$ cat src/rtl/cpu_types_pkg.sv
// Shared pipeline types for the 5-stage MIPS core: hazard FSM state and
// writeback-source encodings used by hazard_ctrl and forward_unit.
package cpu_types_pkg;

  typedef enum logic [1:0] {
    RUN      = 2'b00,
    MEM_WAIT = 2'b01,
    HALTED   = 2'b10
  } hzstate_t;

  localparam logic [1:0] REGSRC_ALU  = 2'b00;
  localparam logic [1:0] REGSRC_NPC  = 2'b01;
  localparam logic [1:0] REGSRC_LUI  = 2'b10;
  localparam logic [1:0] REGSRC_DMEM = 2'b11;

endpackage

$ cat src/rtl/sat_counter.sv
// Saturating up-counter with synchronous active-low clear; holds at all-ones.
module sat_counter #(
  parameter int W = 16
) (
  input  logic         CLK,
  input  logic         nRST,
  input  logic         inc,
  output logic [W-1:0] cnt
);

  always_ff @(posedge CLK) begin
    if (!nRST) begin
      cnt <= '0;
    end else if (inc && (cnt != '1)) begin
      cnt <= cnt + 1'b1;
    end
  end

endmodule

$ cat src/rtl/hazard_ctrl.sv
// Pipeline sequencing controller: PC/latch enables and flushes for dmem wait,
// icache miss, load-use, control redirects and halt, plus counters and watchdog.
module hazard_ctrl
  import cpu_types_pkg::*;
#(
  parameter int CNT_W    = 16,
  parameter int MAX_WAIT = 64
) (
  input  logic             CLK,
  input  logic             nRST,
  input  logic             ihit,
  input  logic             dhit,
  input  logic             dmemREN_me,
  input  logic             dmemWEN_me,
  input  logic [4:0]       rs_de,
  input  logic [4:0]       rt_de,
  input  logic             rt_used_de,
  input  logic [4:0]       regDst_ex,
  input  logic             regWr_ex,
  input  logic [1:0]       regSrc_ex,
  input  logic             branch_taken_ex,
  input  logic             jump_de,
  input  logic             halt_wb,
  output logic             pc_en,
  output logic             en_fd,
  output logic             en_de,
  output logic             en_ex,
  output logic             en_me,
  output logic             flush_fd,
  output logic             flush_de,
  output logic             halted,
  output logic             mem_timeout,
  output logic [CNT_W-1:0] stall_cnt,
  output logic [CNT_W-1:0] flush_cnt,
  output logic [1:0]       state_o
);

  localparam int WW = (MAX_WAIT > 2) ? $clog2(MAX_WAIT) : 1;
  localparam logic [WW-1:0] WAIT_LAST = WW'(MAX_WAIT - 1);

  hzstate_t      state;
  logic [WW-1:0] wait_cnt;
  logic          halt_st;
  logic          mem_stall;
  logic          ld_haz;
  logic          redirect;
  logic          stall_inc;

  // Encoding 11 is never entered but must still freeze the pipe.
  assign halt_st   = state[1];
  assign state_o   = state;
  assign mem_stall = (dmemREN_me | dmemWEN_me) & ~dhit;
  assign ld_haz    = regWr_ex && (regSrc_ex == REGSRC_DMEM) && (regDst_ex != 5'd0) &&
                     ((regDst_ex == rs_de) || (rt_used_de && (regDst_ex == rt_de)));

  always_comb begin
    pc_en    = 1'b0;
    en_fd    = 1'b0;
    en_de    = 1'b0;
    en_ex    = 1'b0;
    en_me    = 1'b0;
    flush_fd = 1'b0;
    flush_de = 1'b0;
    halted   = 1'b0;
    redirect = 1'b0;
    if (halt_st || halt_wb) begin
      halted = 1'b1;
    end else if (mem_stall) begin
      pc_en = 1'b0;
    end else if (ld_haz) begin
      // Hold fetch/decode, push a bubble into EX so the load reaches MEM.
      en_de    = 1'b1;
      flush_de = 1'b1;
      en_ex    = 1'b1;
      en_me    = 1'b1;
    end else if (branch_taken_ex) begin
      {pc_en, en_fd, en_de, en_ex, en_me} = '1;
      flush_fd = 1'b1;
      flush_de = 1'b1;
      redirect = 1'b1;
    end else if (jump_de) begin
      {pc_en, en_fd, en_de, en_ex, en_me} = '1;
      flush_fd = 1'b1;
      redirect = 1'b1;
    end else if (!ihit) begin
      {en_fd, en_de, en_ex, en_me} = '1;
      flush_fd = 1'b1;
    end else begin
      {pc_en, en_fd, en_de, en_ex, en_me} = '1;
    end
  end

  always_ff @(posedge CLK) begin
    if (!nRST) begin
      state       <= RUN;
      wait_cnt    <= '0;
      mem_timeout <= 1'b0;
    end else begin
      case (state)
        RUN: begin
          if (halt_wb)        state <= HALTED;
          else if (mem_stall) state <= MEM_WAIT;
        end
        MEM_WAIT: begin
          if (halt_wb)   state <= HALTED;
          else if (dhit) state <= RUN;
        end
        default: state <= HALTED;
      endcase

      if ((state == MEM_WAIT) && !dhit) begin
        if (wait_cnt != WAIT_LAST) wait_cnt <= wait_cnt + 1'b1;
        else                       mem_timeout <= 1'b1;
      end else begin
        wait_cnt <= '0;
      end
    end
  end

  assign stall_inc = ~pc_en & ~halt_st & ~halt_wb;

  sat_counter #(.W(CNT_W)) u_stall_cnt (
    .CLK  (CLK),
    .nRST (nRST),
    .inc  (stall_inc),
    .cnt  (stall_cnt)
  );

  sat_counter #(.W(CNT_W)) u_flush_cnt (
    .CLK  (CLK),
    .nRST (nRST),
    .inc  (redirect),
    .cnt  (flush_cnt)
  );

endmodule

$ cat config.mk
export PLATFORM = asap7
export DESIGN_NAME = hazard_ctrl
export DESIGN_NICKNAME = d
export VERILOG_FILES = /design/src/rtl/cpu_types_pkg.sv /design/src/rtl/sat_counter.sv /design/src/rtl/hazard_ctrl.sv
export SDC_FILE = /design/constraint.sdc
export NUM_CORES = 1
export LEC_CHECK = 0
export ABC_AREA = 1
export BUFFER_PORTS_ARGS = -buffer_cell BUFx4_ASAP7_75t_R
export CAP_MARGIN = 15
export CORE_MARGIN = 3
export CORE_UTILIZATION = 61
export CORNER = WC
export CTS_BUF_LIST = BUFx16f_ASAP7_75t_R
export CTS_CLUSTER_DIAMETER = 5
export DETAILED_ROUTE_END_ITERATION = 8
export PLACE_DENSITY_LB_ADDON = 0.05
export SYNTH_ARGS = -nofsm -noshare
export SYNTH_HDL_FRONTEND = slang
export SYNTH_SLANG_ARGS = --single-unit
$ cat constraint.sdc
# times in ps, capacitances in fF
create_clock -name CLK -period 890 [get_ports CLK]
set_input_delay 178 -clock CLK [delete_from_list [all_inputs] [get_ports CLK]]
set_output_delay 178 -clock CLK [all_outputs]
set_load 0.5 [all_outputs]
# --- After elaboration in Yosys (flattened, before gate mapping) ---
# Cells that the tools add are included.
totals:
  regBits: 41
  inputBits: 28
  output_inout_bits: 43
  elab_cells: 73
op_classes:
  n_addsub: 3
  n_eq_ne: 9
  n_mux: 32
  bitwise_logic: 9
  reduce_logical: 15
ops:
  columns: ["op", "count"]
  rows:
  - ["$add 16x1->16 const B", 2]
  - ["$ne 16x16->1 const B", 2]
  - ["$mux 1", 27]
  - ["$eq 5x5->1", 2]
  - ["$mux 2", 4]
  - ["$logic_and 1x1->1", 7]
  - ["$add 6x1->6 const B", 1]
  - ["$ne 3x3->1 const B", 2]
  - ["$ne 6x6->1 const B", 1]
  - ["$reduce_and 2->1", 3]
  - ["$not 1->1", 5]
  - ["$reduce_bool 5->1", 1]
  - ["$pmux 2 s2", 1]
  - ["$and 1x1->1", 3]
  - ["$eq 2x1->1 const B", 1]
  - ["$eq 2x2->1 const B", 1]
  - ["$logic_not 2->1", 1]
  - ["$logic_or 1x1->1", 2]
  - ["$logic_not 1->1", 1]
  - ["$or 1x1->1", 1]

# --- Depth between registers and ports, before layout ---
# Gate-level depths: netlist of run 1.
depth:
  depth_word: 11
  ltp_mapped: 10
  depth_no_buf: 9

# --- Hierarchy ---
# Synthesis of run 1 repeated with hierarchy kept, for this count alone.
unflattened:
  cells_unflattened: 360
  area_unflattened_um2: 42.749
modules_own_cells:
  columns: ["mod", "instances", "cells_each", "area_per_inst_um2"]
  rows:
  - ["sat_counter (u_flush_cnt)", 1, 143, 16.446]
  - ["sat_counter (u_stall_cnt)", 1, 137, 15.630]
  - ["hazard_ctrl", 1, 80, 10.673]

# --- Worst setup path after synthesis of run 1 ---
# OpenSTA, ideal clock, no wires.
synth_path:
  path_type: "input to output"
  startpoint: "input jump_de"
  endpoint: "output flush_fd"
  arrival_ps: 433.2
  required_ps: 712.0
  slack_ps: 278.8
  path_stages: 4
  path_cell_list: "NOR2x1 INVx1 BUFx2 OA21x2"
synth_between:
  elab_chain_len: 5
synth_lines:
  columns: ["item", "line_no", "rtl"]
  rows:
  - ["from (decl)", "hazard_ctrl.sv:22", "input logic jump_de,"]
  - ["$mux 1", "hazard_ctrl.sv:81", "end else if (jump_de) begin"]
  - ["$mux 1", "hazard_ctrl.sv:76", "end else if (branch_taken_ex) begin"]
  - ["$mux 1", "hazard_ctrl.sv:70", "end else if (ld_haz) begin"]
  - ["$mux 1", "hazard_ctrl.sv:68", "end else if (mem_stall) begin"]
  - ["$mux 1", "hazard_ctrl.sv:66", "if (halt_st || halt_wb) begin"]
  - ["to (decl)", "hazard_ctrl.sv:29", "output logic flush_fd,"]
# Every way passes these cells.

# --- Final worst setup path of run 1 ---
layout_path:
  startpoint: "input regDst_ex[0]"
  endpoint: "output flush_fd"
layout_between:
  elab_chain_len: 7
layout_lines:
  columns: ["item", "line_no", "rtl"]
  rows:
  - ["from (decl)", "hazard_ctrl.sv:18", "input logic [4:0] regDst_ex,"]
  - ["$eq 5x5->1", "hazard_ctrl.sv:54", "((regDst_ex == rs_de) || (rt_used_de && (regDst_ex == rt_de)));"]
  - ["$logic_and 1x1->1", "hazard_ctrl.sv:54", null]
  - ["$logic_or 1x1->1", "hazard_ctrl.sv:54", null]
  - ["$logic_and 1x1->1 *", "hazard_ctrl.sv:53", "assign ld_haz = regWr_ex && (regSrc_ex == REGSRC_DMEM) && (regDst_ex != 5'd0) &&"]
  - ["$mux 1 *", "hazard_ctrl.sv:70", null]
  - ["$mux 1 *", "hazard_ctrl.sv:68", null]
  - ["$mux 1 *", "hazard_ctrl.sv:66", null]
# Mark *: on every way between the ends. The rest lies on a longest branch, timed or not.

==> reports/results.md, run 1 <==
### Outcome
- completed — result of the run

### GRT
- 2,969 — vias in the first global route
- 22 — largest net degree at the start of global routing
- 5.10% — Global Route Usage Sum
- 1430 um — wire length of the first global-routing pass
- 0 — global route total overflow

### Final layout
- BUFx4 — most common library cell in the layout ignoring fill and taps
- 20.3% — area grow syn2layout
- 42.8% — layout cell share with drive strength beyond 1
- 480 — Post-Layout Cell Count
- 445 — number of nets in the final layout
- 0 — Diodes inserted
- BUFx4 (70), DFFHQNx1 (41), INVx1 (37), AOI21x1 (36) — most frequent cells in the layout

### Setup path
- 47 ps — Worst path max stage delay
- BUFx4 > XOR2x1 > NOR2x2 > NAND3x1 > AOI21x1 > NOR2x2 > OA21x2 > BUFx4 — critical path cell sequence
- 2 — crit path buf inv count
- 4 — Max Fanout on Critical Path
- primary output — Setup crit end kind
- AOI21x1 — Slowest cell on crit path
- 468 ps — data arrival time of the critical path
- input port to primary output — category of the critical setup timing path
- 712 ps — required time reported for the critical path endpoint
- simple AND/OR/NAND/NOR gates — Worst path top cell family by delay
- input port — nature of the critical path startpoint

### Floorplan
- 14.7 um — y dimension of the die
- 72.3 um^2 — placeable core region
- 71 — count of boundary I/O pins
- 14.7 um — Die X-Extent
- 63.8% — starting density of the core
- 31 — # rows
- 216 um^2 — area of the die

### Clocking
- BUFx16f — cell chosen for the clock root
- 2 — Clock H-tree levels
- 57 ps — clock latency at the later pin of the worst-skew pair
- 15 ps — clock slew at reported path FFs
- done — clock tree from TritonCTS
- 0 — buffers inserted during post-CTS setup optimization
- 2 — number of buffers on the longest clock path
- 41 — Num Clock Sinks
- 0 — number of gates resized after cts
- 5 — Num CTS Buffers
- 0 — hold-fix buffers at CTS

### Drt
- 0 — number of nets with antenna violations after routing
- 1.84 um — detail-routed net length per standard cell
- 40 — Iter 0 DRT Violations
- 883 um — Total Wirelength
- 3 — drt first pass iters
- 0 — post-route DRC violation count
- 2,903 — vias after detailed routing
- 6.05 — Avg Vias per Cell

### STA
- false — setup repair after global routing missed its margin
- 0 ps — Total Neg Setup Slack
- 37.2% — remaining max-slew budget at the tightest pin
- 0 — Final Setup Violations
- 646 ps — min Tclk post-route
- 72.6% — final period utilization
- 0 — hold violation total from the final report
- 0 — number of pins exceeding their max-slew limit in the final report
- 3.96 ps — worst-case clock skew
- 1550 MHz — Max Clk Rate
- 201 ps — worst slew pin tran

### Power and ir drop
- 0.0278 mW — Sw Pwr
- 2010 mW/mm^2 — pwr dens
- 25.0% — switching power share of the total
- 0.000985 V — worst-case vdd ir drop
- 0.0828 mW — cell-internal power
- 43.3% — clock power share
- 40.1% — Sequential Power Share
- 16.6% — Comb power frac
- 752 nW — leakage

### Placed design
- 472 — dpl cells
- 70 — I/O Buffers
- 740 um — Detail Placement HPWL
- 0.539 — GP Congestion

### Synth
- 0.131 um^2 — synthesized area divided by synthesized cell count
- 1 — Synthesis Warnings
- DFFHQNx1 — dominant cell type by area after synthesis
- DFFHQNx1 (26%), XOR2x2 (9.7%), AOI21x1 (9.1%), OAI21x1 (8.6%), NAND3x1 (7.3%) — most area-consuming cells after synthesis
- 25.9% — share of the synthesized area in the top cell type
- 32 — Netlist cell types
- 379 — net count after synthesis
- 41 — FF+latch count, synth
- 351 — gate count after technology mapping
- 46.1 um^2 — cell area after technology mapping
- 25.9% — share of the yosys chip area belonging to registers

### Run
- 0 — count of maximum capacitance violations

### Min path
- register to register — path class of the lowest-slack min-delay path

==> registers in the layout, indices dropped and copies added (netlist names) <==
| signal | count |
|---|---|
| wait_cnt | 6 |
| u_stall_cnt.cnt | 16 |
| mem_timeout | 1 |
| u_flush_cnt.cnt | 16 |
| state_o | 2 |
==> per-stage QoR <==
step / utilization (%) / total power [mW] / cell area [um^2] / hold WS (ps) / worst slack, ps
after floorplan: - / 0.0597 / 46.1 / 83.6 / 279
after global placement: 74.3 / 0.0643 / 53.7 / 87.5 / 213
after detailed placement: 74.3 / 0.0645 / 53.7 / 87.5 / 205
after CTS: 76.8 / 0.112 / 55.5 / 87.7 / 241
after global routing: 76.8 / 0.114 / 55.5 / 91.1 / 231
final: 76.8 / 0.111 / 55.5 / 87.6 / 244
==> layer usage <==
metal / vias up / wire length, um / track usage (%) / part of all wire (%)
M6: 0 / 0 / 0 / 0
M5: 0 / 58 / 1.86 / 6.6
M3: 125 / 398 / 9.63 / 45
M4: 45 / 115 / 3.76 / 13
M7: - / 0 / 0 / 0
M1: 1234 / - / - / -
M2: 1499 / 311 / 9.81 / 35
==> cells by family (layout without fill, tap and decap cells) <==
logic type	after synthesis	after routing	share of synthesized area [%]
DFF	41	41	25.9
AOI/OAI and AO/OA	85	85	21.3
xor gates and xnor gates	33	33	11.5
and+or+nand+nor	126	126	32.2
buffers and inverters	66	133	9.00
==> layout make-up <==
class | instances | area, um^2
inverter | 50 | 2.43
timing repair buffer | 75 | 7.51
multi-input combinational | 244 | 30.0
fill | 380 | 16.8
sequential | 41 | 12.0
clock buffer | 5 | 1.60
tap | 62 | 1.81
clock inverter | 3 | 0.175
==> cell usage after synthesis <==
cell type	count
INVx5	1
AOI21x1	36
NOR2x1	34
NOR3x2	2
NAND3x2	1
XOR2x1	2
OA211x2	2
AND3x1	4
OR3x1	2
INVx2	11
OR2x4	1
BUFx6f	2
NOR2x2	12
OAI21x1	34
AO21x1	2
BUFx5	1
BUFx3	1
BUFx12f	2
NAND2x2	13
XNOR2x2	3
OR2x2	1
OA21x2	9
INVx1	38
XOR2x2	28
DFFHQNx1	41
NOR3x1	3
AND2x2	10
BUFx2	10
NAND2x1	22
AO31x2	1
NAND3x1	21
AO32x1	1
==> worst paths after layout <==
| check | startpoint | endpoint | slack [ps] | cells after the start |
|---|---|---|---|---|
| max | regDst_ex[0] | flush_fd | 244 | 8 |
| min | u_flush_cnt.cnt[7] | u_flush_cnt.cnt[7] | 88 | 1 |
| max reg2reg | state_o[1] | u_stall_cnt.cnt[0] | 359 | 9 |
| min reg2reg | u_flush_cnt.cnt[7] | u_flush_cnt.cnt[7] | 88 | 1 |
==> power groups by stage <==
stage          combinational, mW  sequential (mW)  clock (mW)
6_report                  0.0185           0.0447      0.0483
4_1_cts                   0.0187           0.0447      0.0488
5_1_grt                   0.0194           0.0447      0.0503
3_5_place_dp              0.0187           0.0458           0
2_1_floorplan             0.0140           0.0457           0
3_3_place_gp              0.0186           0.0458           0
No activity file was read; power rests on OpenSTA's default activity.
==> inputs of run 2 (changes only) <==
--- a/config.mk
+++ b/config.mk
@@ -9,7 +9,7 @@
 export BUFFER_PORTS_ARGS = -buffer_cell BUFx4_ASAP7_75t_R
 export CAP_MARGIN = 15
 export CORE_MARGIN = 3
-export CORE_UTILIZATION = 61
+export CORE_UTILIZATION = 51
 export CORNER = WC
 export CTS_BUF_LIST = BUFx16f_ASAP7_75t_R
 export CTS_CLUSTER_DIAMETER = 5
==> constraint.sdc (replaced) <==
# times in ps, capacitances in fF
create_clock -name CLK -period 570 [get_ports CLK]
set_input_delay 114 -clock CLK [delete_from_list [all_inputs] [get_ports CLK]]
set_output_delay 114 -clock CLK [all_outputs]
set_load 0.5 [all_outputs]
==> run 2 against run 1 <==
Against the previous run:
- final cell count is 1.5% higher
- global-route usage is 0.44 points lower
- clock-buffer cell count stayed put
- sequential power is 56% higher
- critical path depth stayed put
- via count is 1.9% higher
- non-clock buffer count is 2 higher
- register-to-register slack worse by 260 ps
- setup slack worse by 190 ps
- critical path type unchanged
- critical endpoint unchanged
- highest routed layer unchanged
==> reports/results.md, run 2 (synthesized netlist as in run 1, its figures left out) <==
### Drt
- 6.07 — Avg Vias per Cell
- 3 — drt first pass iters
- 906 um — Total Wirelength
- 2,957 — vias after detailed routing
- 0 — post-route DRC violation count
- 1.86 um — detail-routed net length per standard cell
- 38 — Iter 0 DRT Violations
- 0 — number of nets with antenna violations after routing

### Setup path
- 403 ps — data arrival time of the critical path
- primary output — Setup crit end kind
- 456 ps — required time reported for the critical path endpoint
- compound AO/OA/AOI/OAI gates — Worst path top cell family by delay
- input port — nature of the critical path startpoint
- 2 — crit path buf inv count
- BUFx4 > XOR2x2 > NOR2x2 > NAND3x1 > AOI21x1 > NOR2x2 > OA21x2 > BUFx4 — critical path cell sequence
- input port to primary output — category of the critical setup timing path
- 4 — Max Fanout on Critical Path
- 48 ps — Worst path max stage delay
- AOI21x1 — Slowest cell on crit path

### Outcome
- completed — result of the run

### GRT
- 3,026 — vias in the first global route
- 29 — largest net degree at the start of global routing
- 4.66% — Global Route Usage Sum
- 0 — global route total overflow
- 1490 um — wire length of the first global-routing pass

### Floorplan
- 15.5 um — y dimension of the die
- 34 — # rows
- 15.5 um — Die X-Extent
- 86.8 um^2 — placeable core region
- 53.2% — starting density of the core
- 241 um^2 — area of the die
- 71 — count of boundary I/O pins

### Clocking
- 41 — Num Clock Sinks
- 0 — hold-fix buffers at CTS
- 15 ps — clock slew at reported path FFs
- 2 — Clock H-tree levels
- 5 — Num CTS Buffers
- 2 — number of buffers on the longest clock path
- 0 — buffers inserted during post-CTS setup optimization
- 56 ps — clock latency at the later pin of the worst-skew pair
- done — clock tree from TritonCTS
- BUFx16f — cell chosen for the clock root
- 0 — number of gates resized after cts

### STA
- 52.8 ps — least setup slack across all paths after layout
- 0 — hold violation total from the final report
- 37.4% — remaining max-slew budget at the tightest pin
- false — setup repair after global routing missed its margin
- 0 — number of pins exceeding their max-slew limit in the final report
- 0 ps — Total Neg Setup Slack
- 200 ps — worst slew pin tran
- 0 — Final Setup Violations
- 3.07 ps — worst-case clock skew
- 1930 MHz — Max Clk Rate
- 517 ps — min Tclk post-route
- 90.7% — final period utilization

### Placed design
- 0.501 — GP Congestion
- 50.9 ps — pre-CTS setup slack
- 755 um — Detail Placement HPWL
- 70 — I/O Buffers
- 480 — dpl cells
- 54.2 um^2 — placed cell areas

### Final layout
- BUFx4 (70), DFFHQNx1 (41), INVx1 (37), AOI21x1 (36) — most frequent cells in the layout
- 21.0% — area grow syn2layout
- 487 — Post-Layout Cell Count
- 0 — Diodes inserted
- 55.9 um^2 — cell area after layout
- 447 — number of nets in the final layout
- u_flush_cnt.cnt (16), u_stall_cnt.cnt (16), wait_cnt (6) — registers with the most flip-flops
- BUFx4 — most common library cell in the layout ignoring fill and taps
- 43.0% — layout cell share with drive strength beyond 1

### Power and ir drop
- 0.00180 V — worst-case vdd ir drop
- 3090 mW/mm^2 — pwr dens
- 757 nW — leakage
- 0.173 mW — overall power of the completed layout

### Min path
- register to register — path class of the lowest-slack min-delay path

### Run
- 0 — count of maximum capacitance violations

## run 2: worst paths after layout
path,start,endpoint,slack [ps],depth (start not counted)
setup / recovery,regDst_ex[0],flush_fd,53,8
hold / removal,u_stall_cnt.cnt[15],u_stall_cnt.cnt[15],88,1
setup reg to reg,u_flush_cnt.cnt[0],u_flush_cnt.cnt[13],96,8
hold reg to reg,u_stall_cnt.cnt[15],u_stall_cnt.cnt[15],88,1
## run 2: power breakdown
part,internal (mW),switching [mW]
clock,0.0479,0.0260
combinational,0.0127,0.0158
sequential,0.0687,0.000943
total,0.129,0.0427
## run 2: stage by stage
stage	util, %	hold WS (ps)
after global routing	64.4	91.8
after detailed placement	62.4	88.8
final	64.4	88.1
after global placement	62.4	87.4
after CTS	64.4	89.6
after floorplan	-	83.6
## run 2: area by class of cell
type / instances / area, um^2
tap: 68 / 1.98
fill: 485 / 30.9
sequential: 41 / 12.0
clock inverter: 2 / 0.102
timing repair buffer: 77 / 7.74
multi-input combinational: 244 / 30.0
inverter: 50 / 2.43
clock buffer: 5 / 1.60
## run 2: per-layer routing
layer,GRT usage [%],wire (um),vias to the layer above
M1,-,-,1240
M2,8.47,305,1553
M3,9.31,444,111
M4,2.99,98,53
M5,1.96,57,0
M6,0,0,0
M7,0,0,-
==> inputs of run 3 (changes only) <==
--- a/config.mk
+++ b/config.mk
@@ -9,7 +9,7 @@
 export BUFFER_PORTS_ARGS = -buffer_cell BUFx4_ASAP7_75t_R
 export CAP_MARGIN = 15
 export CORE_MARGIN = 3
-export CORE_UTILIZATION = 51
+export CORE_UTILIZATION = 57
 export CORNER = WC
 export CTS_BUF_LIST = BUFx16f_ASAP7_75t_R
 export CTS_CLUSTER_DIAMETER = 5
==> constraint.sdc (replaced) <==
# times in ps, capacitances in fF
create_clock -name CLK -period 530 [get_ports CLK]
set_input_delay 106 -clock CLK [delete_from_list [all_inputs] [get_ports CLK]]
set_output_delay 106 -clock CLK [all_outputs]
set_load 0.5 [all_outputs]
==> run 3 against run 2 <==
Against the previous run:
- clock-buffer cell count stayed put
- critical endpoint unchanged
- power is 8.7% higher
- first-iteration DRC count is 120% higher
- highest routed layer unchanged
- die area is 6.5% lower
- worst hold slack worse by 0.41 ps
- sequential cell count stayed put
==> reports/results.md, run 3 (synthesized netlist as in run 1, its figures left out) <==
### Floorplan
- 15.0 um — y dimension of the die
- 32 — # rows
- 77.4 um^2 — placeable core region
- 59.6% — starting density of the core
- 225 um^2 — area of the die
- 15.0 um — Die X-Extent
- 71 — count of boundary I/O pins

### Setup path
- AOI21x1 — Slowest cell on crit path
- 4 — Max Fanout on Critical Path
- compound AO/OA/AOI/OAI gates — Worst path top cell family by delay
- input port to primary output — category of the critical setup timing path
- 424 ps — required time reported for the critical path endpoint
- 47 ps — Worst path max stage delay
- 68 ps — register-to-register path setup slack
- BUFx4 > XOR2x2 > NOR2x2 > NAND3x1 > AOI21x1 > NOR2x2 > OA21x2 > BUFx4 — critical path cell sequence
- 2 — crit path buf inv count
- input port — nature of the critical path startpoint
- 395 ps — data arrival time of the critical path
- primary output — Setup crit end kind

### Placed design
- 478 — dpl cells
- 70 — I/O Buffers
- 54.3 um^2 — placed cell areas
- 0.520 — GP Congestion
- 25.8 ps — pre-CTS setup slack
- 760 um — Detail Placement HPWL

### GRT
- 4.04% — global routing usage on M4
- 0 — global route total overflow
- 4.94% — Global Route Usage Sum
- M3 — most utilized layer in the global route result
- 29 — largest net degree at the start of global routing
- 9.21% — M2 layer usage reported by global route
- 1470 um — wire length of the first global-routing pass
- 9.63% — GRT M3 Usage
- 2,987 — vias in the first global route

### Final layout
- u_flush_cnt.cnt (16), u_stall_cnt.cnt (16), wait_cnt (6) — registers with the most flip-flops
- 449 — number of nets in the final layout
- 446 — number of filler instances in the final layout
- 21.4% — area grow syn2layout
- 72.3% — fin util
- 56.0 um^2 — cell area after layout
- 486 — Post-Layout Cell Count
- BUFx4 — most common library cell in the layout ignoring fill and taps
- BUFx4 (70), DFFHQNx1 (41), INVx1 (37), AOI21x1 (36) — most frequent cells in the layout
- 0 — Diodes inserted
- 43.4% — layout cell share with drive strength beyond 1
- 12.0 um^2 — Reg area
- 30.0 um^2 — area used by multi-input combinational logic

### Clocking
- 0 — buffers inserted during post-CTS setup optimization
- done — clock tree from TritonCTS
- 2 — number of buffers on the longest clock path
- 56 ps — clock latency at the later pin of the worst-skew pair
- 0 — hold-fix buffers at CTS
- BUFx16f — cell chosen for the clock root
- 15 ps — clock slew at reported path FFs
- 2 — Clock H-tree levels
- 0 — number of gates resized after cts
- 5 — Num CTS Buffers
- 41 — Num Clock Sinks

### STA
- 37.6% — remaining max-slew budget at the tightest pin
- 3.35 ps — worst-case clock skew
- 29.4 ps — least setup slack across all paths after layout
- false — setup repair after global routing missed its margin
- 0 — hold violation total from the final report
- 87.7 ps — Hold WS
- 2000 MHz — Max Clk Rate
- 501 ps — min Tclk post-route
- 0 — Final Setup Violations
- 0 — number of pins exceeding their max-slew limit in the final report
- 94.4% — final period utilization
- 200 ps — worst slew pin tran
- 0 ps — Total Neg Setup Slack

### Outcome
- completed — result of the run

### Drt
- 3 — drt first pass iters
- 6.08 — Avg Vias per Cell
- 1.84 um — detail-routed net length per standard cell
- 895 um — Total Wirelength
- 2,957 — vias after detailed routing
- 84 — Iter 0 DRT Violations
- 0 — number of nets with antenna violations after routing
- 0 — post-route DRC violation count

### Power and ir drop
- 0.00201 V — worst-case vdd ir drop
- 3350 mW/mm^2 — pwr dens
- 0.188 mW — overall power of the completed layout
- 764 nW — leakage

### Run
- 0 — count of maximum capacitance violations

### Min path
- register to register — path class of the lowest-slack min-delay path

[run 3: changes by cell type in the layout (fill, tap and decap cells not counted), sizes merged]
cell,delta
BUF,+2
INV,+1
[run 3: cell type report]
| cell class | instances | share of cell area, % |
|---|---|---|
| clock inverters | 3 | 0.312 |
| inverters | 50 | 4.35 |
| repair buffers | 79 | 14.2 |
| well taps | 64 | 3.33 |
| flip-flops and latches | 41 | 21.3 |
| multi-input cells | 244 | 53.6 |
| clock buffers | 5 | 2.86 |
[run 3: final timing paths]
check	start	end	depth (start not counted)
max	regDst_ex[0]	flush_fd	8
max reg2reg	u_flush_cnt.cnt[0]	u_flush_cnt.cnt[8]	9
min reg2reg	u_flush_cnt.cnt[7]	u_flush_cnt.cnt[7]	1
min	u_flush_cnt.cnt[7]	u_flush_cnt.cnt[7]	1
[run 3: power by group]
part	total [mW]	switching, mW	internal, mW
clock	0.0810	0.0288	0.0521
sequential	0.0749	0.000998	0.0738
combinational	0.0318	0.0171	0.0140
total	0.188	0.0470	0.140
[run 3: per-layer routing]
metal / routed length [um] / vias up
M7: 0 / -
M3: 417 / 135
M4: 139 / 45
M6: 0 / 0
M2: 301 / 1533
M1: - / 1244
M5: 36 / 0
